==> config.mk <==
export PLATFORM = ihp-sg13g2
export DESIGN_NAME = btn_start_pulse
export DESIGN_NICKNAME = d
export VERILOG_FILES = /design/src/rtl/btn_start_pulse_pkg.sv /design/src/rtl/btn_start_pulse_sync_ff.sv /design/src/rtl/btn_start_pulse.sv
export SDC_FILE = /design/constraint.sdc
export NUM_CORES = 1
export LEC_CHECK = 0
export BUFFER_PORTS_ARGS = -buffer_cell sg13g2_buf_2
export CAP_MARGIN = 20
export CORE_AREA = 20 20 83 86
export DETAILED_ROUTE_END_ITERATION = 10
export DIE_AREA = 0 0 103 106
export SLEW_MARGIN = 5
export SYNTH_ARGS = -nofsm -noshare
export SYNTH_HDL_FRONTEND = slang
export SYNTH_SLANG_ARGS = --single-unit
==> constraint.sdc <==
create_clock -name clk -period 0.8 [get_ports clk]
set_input_delay 0.16 -clock clk [delete_from_list [all_inputs] [get_ports clk]]
set_output_delay 0.16 -clock clk [all_outputs]
set_load 0.005 [all_outputs]
==> src/rtl/btn_start_pulse_pkg.sv <==
// Shared types and default constants for the pushbutton start-pulse generator.
package btn_start_pulse_pkg;

    localparam int unsigned DEBOUNCE_CYCLES_DEF = 16;
    localparam int unsigned SYNC_STAGES_DEF     = 2;

    typedef enum logic [1:0] {
        IDLE       = 2'd0,
        DB_PRESS   = 2'd1,
        HELD       = 2'd2,
        DB_RELEASE = 2'd3
    } state_t;

endpackage

==> src/rtl/btn_start_pulse_sync_ff.sv <==
// Multi-flop synchronizer bringing an asynchronous level into the clk domain.
module sync_ff
    import btn_start_pulse_pkg::*;
#(
    parameter int unsigned DEPTH = SYNC_STAGES_DEF
) (
    input  logic clk,
    input  logic reset,
    input  logic d,
    output logic q
);

    logic [DEPTH-1:0] chain;

    always_ff @(posedge clk) begin
        if (reset) begin
            chain <= '0;
        end else begin
            chain <= {chain[DEPTH-2:0], d};
        end
    end

    assign q = chain[DEPTH-1];

endmodule

==> src/rtl/btn_start_pulse.sv <==
// Debounces a raw pushbutton and emits one start pulse per qualified press.
module btn_start_pulse
    import btn_start_pulse_pkg::*;
#(
    parameter int unsigned DEBOUNCE_CYCLES = DEBOUNCE_CYCLES_DEF,
    parameter int unsigned SYNC_STAGES     = SYNC_STAGES_DEF
) (
    input  logic clk,
    input  logic reset,
    input  logic btn_in,
    output logic start,
    output logic btn_level,
    output logic busy
);

    localparam int unsigned CNT_W = (DEBOUNCE_CYCLES > 1) ? $clog2(DEBOUNCE_CYCLES) : 1;
    localparam logic [CNT_W-1:0] CNT_LAST = CNT_W'(DEBOUNCE_CYCLES - 1);

    logic             btn_sync;
    state_t           state;
    state_t           state_nxt;
    logic [CNT_W-1:0] cnt;
    logic [CNT_W-1:0] cnt_nxt;
    logic             start_nxt;
    logic             level_nxt;
    logic             busy_nxt;

    sync_ff #(
        .DEPTH (SYNC_STAGES)
    ) u_sync (
        .clk   (clk),
        .reset (reset),
        .d     (btn_in),
        .q     (btn_sync)
    );

    always_ff @(posedge clk) begin
        if (reset) begin
            state     <= IDLE;
            cnt       <= '0;
            start     <= 1'b0;
            btn_level <= 1'b0;
            busy      <= 1'b0;
        end else begin
            state     <= state_nxt;
            cnt       <= cnt_nxt;
            start     <= start_nxt;
            btn_level <= level_nxt;
            busy      <= busy_nxt;
        end
    end

    // Counter defaults to 0 so it is cleared on every entry and idles at 0.
    always_comb begin
        state_nxt = state;
        cnt_nxt   = '0;
        case (state)
            IDLE: begin
                if (btn_sync) state_nxt = DB_PRESS;
            end
            DB_PRESS: begin
                if (!btn_sync)             state_nxt = IDLE;
                else if (cnt == CNT_LAST)  state_nxt = HELD;
                else                       cnt_nxt   = cnt + CNT_W'(1);
            end
            HELD: begin
                if (!btn_sync) state_nxt = DB_RELEASE;
            end
            DB_RELEASE: begin
                if (btn_sync)              state_nxt = HELD;
                else if (cnt == CNT_LAST)  state_nxt = IDLE;
                else                       cnt_nxt   = cnt + CNT_W'(1);
            end
            default: begin
                state_nxt = IDLE;
            end
        endcase

        // Only a completed press qualification fires start; re-entry from a release bounce does not.
        start_nxt = (state == DB_PRESS) && (state_nxt == HELD);
        level_nxt = (state_nxt == HELD) || (state_nxt == DB_RELEASE);
        busy_nxt  = (state_nxt != IDLE);
    end

endmodule
==> out/qor.yml <==
sta:
  worst_slack_ns: 0.0932
  timing_worst_slew_pin_value_ns: 0.166
  grt_setup_unrepaired: "no"
  finalSetupViolCount: 0
  final-hold-violation-count: 0
  max_fanout_violation_count: 0
  relSlewSlack_pct: 93.4
  final_layout_setup_total_negative_slack_ns: 0
  final_period_minus_worst_setup_slack_ns: 0.707
  final-max-slew-violation-count: 0
  timing.fmax_ghz: 1.41
  final.hold.worst_slack_ns: 0.148
  clock-skew-final_ns: 0.00123
  final.period_utilization_pct: 88.3
clock_network:
  hold_buffers: 0
  h-tree-depth: 1
  cts_tree: "done"
  cts_buffer_depth: 2
  clock_sinks: 10
  cts_buffer_count: 3
  clkTransAtPathRegs_ns: 0.05
  root_buffer: "sg13g2_buf_2"
  clk-insertion-delay-late_ns: 0.16
final_layout:
  multi_input_comb_area_sq_um: 218
  final_core_utilization_pct: 23.5
  final_nets: 59
  area_growth_from_synthesis_to_layout_pct: 22.3
  final_layout_size_suffix_gt1_share_pct: 24.1
  num-fill-cells: 269
  instances_no_fill: 54
  design_area_sq_um: 887
  antenna-diode-count: 0
  seqCellArea_sq_um: 499
floorplanning:
  core_area_sq_mm: 0.00377
  die_width_um: 103
  n_tap_cell: 0
  num_io_pins: 6
  design.die.area_sq_mm: 0.0109
  start_util_pct: 19.2
  die_height_um: 106
  core.rowCount: 16
synth:
  yosys.area_share.simple_pct: 18.2
  synth_cells: 35
  synth_warnings: 1
  seq_area_frac_synth_pct: 67.5
  yosys.area_share.xor_xnor_pct: 8.00
  ys_ff_latch: 10
  post-synth-top-area-cell: "sg13g2_dfrbpq_1"
  mapped_cell_area_sq_um: 726
  compound_gate_portion_of_the_synthesized_area_pct: 3.75
  synth_comb_area_leader: "simple AND/OR/NAND/NOR gates"
  synthTopCellsByArea: "sg13g2_dfrbpq_1, sg13g2_xnor2_1, sg13g2_nor2_1"
  multiplexer_area_fraction_after_synthesis_pct: 0
  syn_area_per_cell_sq_um: 20.7
  synth_top_cell_area_share_pct: 67.5
  yosys.cell_types.count: 15
placed_design:
  port_buffer_count: 5
  gpl.final_weighted_congestion: 0.483
  dpl-instance-area_sq_um: 836
  place.detailed.instances: 49
  pre_cts_ws_ns: 0.0649
critical_path:
  worst_ep_required_time_ns: 0.83
  worstSetupStartpointType: "register"
  path_max_fanout: 4
  critical_path.endpoint_type: "register"
  crit_type: "register to register"
  worst-endpoint-arrival_ns: 0.73
  worst-r2r-cell-count: 3
hold_path:
  hold_depth: 2
  hold_path_class: "input pin to register"
power:
  sequentialPowerShare_pct: 78.7
  switchingPower_mw: 0.106
  power_density_mw_per_mm2: 980
  clkPwrFrac_pct: 19.3
  power_leakage_nw: 181
  combPwrFrac_pct: 2.0
  power_mw: 0.869
  swShare_pct: 12.1
  p_int_mw: 0.764
  vdd.ir_drop.worst_v: 0.00337
drt:
  vias: 256
  first_pass_drt_iterations: 3
  drc: 0
  wl_per_cell_um: 15.3
  routed_via_density: 4.74
  drtAntennaViolNets: 0
  postRouteWirelength_um: 826
  detailedRoute.firstIterationViolations: 17
global_routing:
  antenna_found_initial: 0
  wire_length_of_the_first_global_routing_pass_um: 1530
  grt_overflow: 0
  grt_max_degree: 8
  grtUsageTotal_pct: 1.40
  first_global_vias: 285
outcome:
  status: "completed"
flow_run:
  drv.max_cap_violation_count: 0
-- cell type report --
| type | instances | share of cell area (%) |
|---|---|---|
| timing repair buffer | 7 | 6.75 |
| tie | 10 | 8.18 |
| sequential | 10 | 56.2 |
| multi-input combinational | 22 | 24.5 |
| inverter | 2 | 1.23 |
| clock buffer | 3 | 3.07 |
-- layer usage --
layer / global-route usage (%) / vias to the layer above / routed length (um)
Metal5: 0 / - / 0
Metal4: 0 / 0 / 0
Metal3: 2.86 / 0 / 431
Metal2: 2.67 / 105 / 395
Metal1: - / 151 / -
-- critical path, stage by stage, from the launching register on --
cell	delay (ns)
sg13g2_dfrbpq_2	0.21
sg13g2_and3_1	0.15
sg13g2_nand4_1	0.12
sg13g2_nor3_1	0.10
-- synth_stat cells --
master and number:
sg13g2_a21oi_1 2, sg13g2_and3_1 1, sg13g2_dfrbpq_1 10, sg13g2_inv_1 2, sg13g2_nand2_1 2, sg13g2_nand3_1 1, sg13g2_nand3b_1 1, sg13g2_nand4_1 1
sg13g2_nor2_1 5, sg13g2_nor2b_1 2, sg13g2_nor3_1 2, sg13g2_o21ai_1 1, sg13g2_tiehi 1, sg13g2_xnor2_1 3, sg13g2_xor2_1 1
-- state kept, by name, indices dropped and copies added, names as in the netlist --
register      count
btn_level         1
busy              1
cnt               4
start             1
state             1
u_sync.chain      2
-- path summary, 6_finish.rpt --
path                   startpoint              end  slack [ns]
hold / removal             btn_in  u_sync.chain[0]        0.15
hold reg to reg   u_sync.chain[0]  u_sync.chain[1]        0.27
setup reg to reg           cnt[1]            start        0.09
setup / recovery           cnt[1]            start        0.09
-- kinds of logic (layout without fill, tap and decap cells) --
group / Yosys count / in the layout
simple gates: 15 / 15
compound gates: 3 / 3
buf+inv: 2 / 12
xor+xnor: 4 / 4
other cells: 1 / 10
flops: 10 / 10
-- placed cells by master (no fill, tap or decap) --
master	synthesis	final
sg13g2_inv_1	2	2
sg13g2_nor3_1	2	2
sg13g2_xnor2_1	3	3
sg13g2_buf_2	0	8
sg13g2_nand2_1	2	2
sg13g2_tiehi	1	10
sg13g2_nand4_1	1	1
sg13g2_nand3_1	1	1
sg13g2_nand3b_1	1	1
sg13g2_a21oi_1	2	2
sg13g2_xor2_1	1	1
sg13g2_buf_1	0	2
sg13g2_and3_1	1	1
sg13g2_nor2b_1	2	2
sg13g2_o21ai_1	1	1
sg13g2_dfrbpq_1	10	5
sg13g2_dfrbpq_2	0	5
sg13g2_nor2_1	5	5
-- power by group through the flow --
stage / sequential, mW / combinational, mW / clock [mW]
after floorplan: 0.692 / 0.00996 / 0
after global placement: 0.693 / 0.0166 / 0
after detailed placement: 0.693 / 0.0169 / 0
after CTS: 0.681 / 0.0170 / 0.179
after global routing: 0.682 / 0.0205 / 0.201
final: 0.684 / 0.0172 / 0.168
-- timing repair --
action | CTS | global route
gates resized for setup | 0 | 5
endpoints found under the setup margin | 0 | 6
setup buffers | 0 | 2
Power figures use the tool's default switching activity.
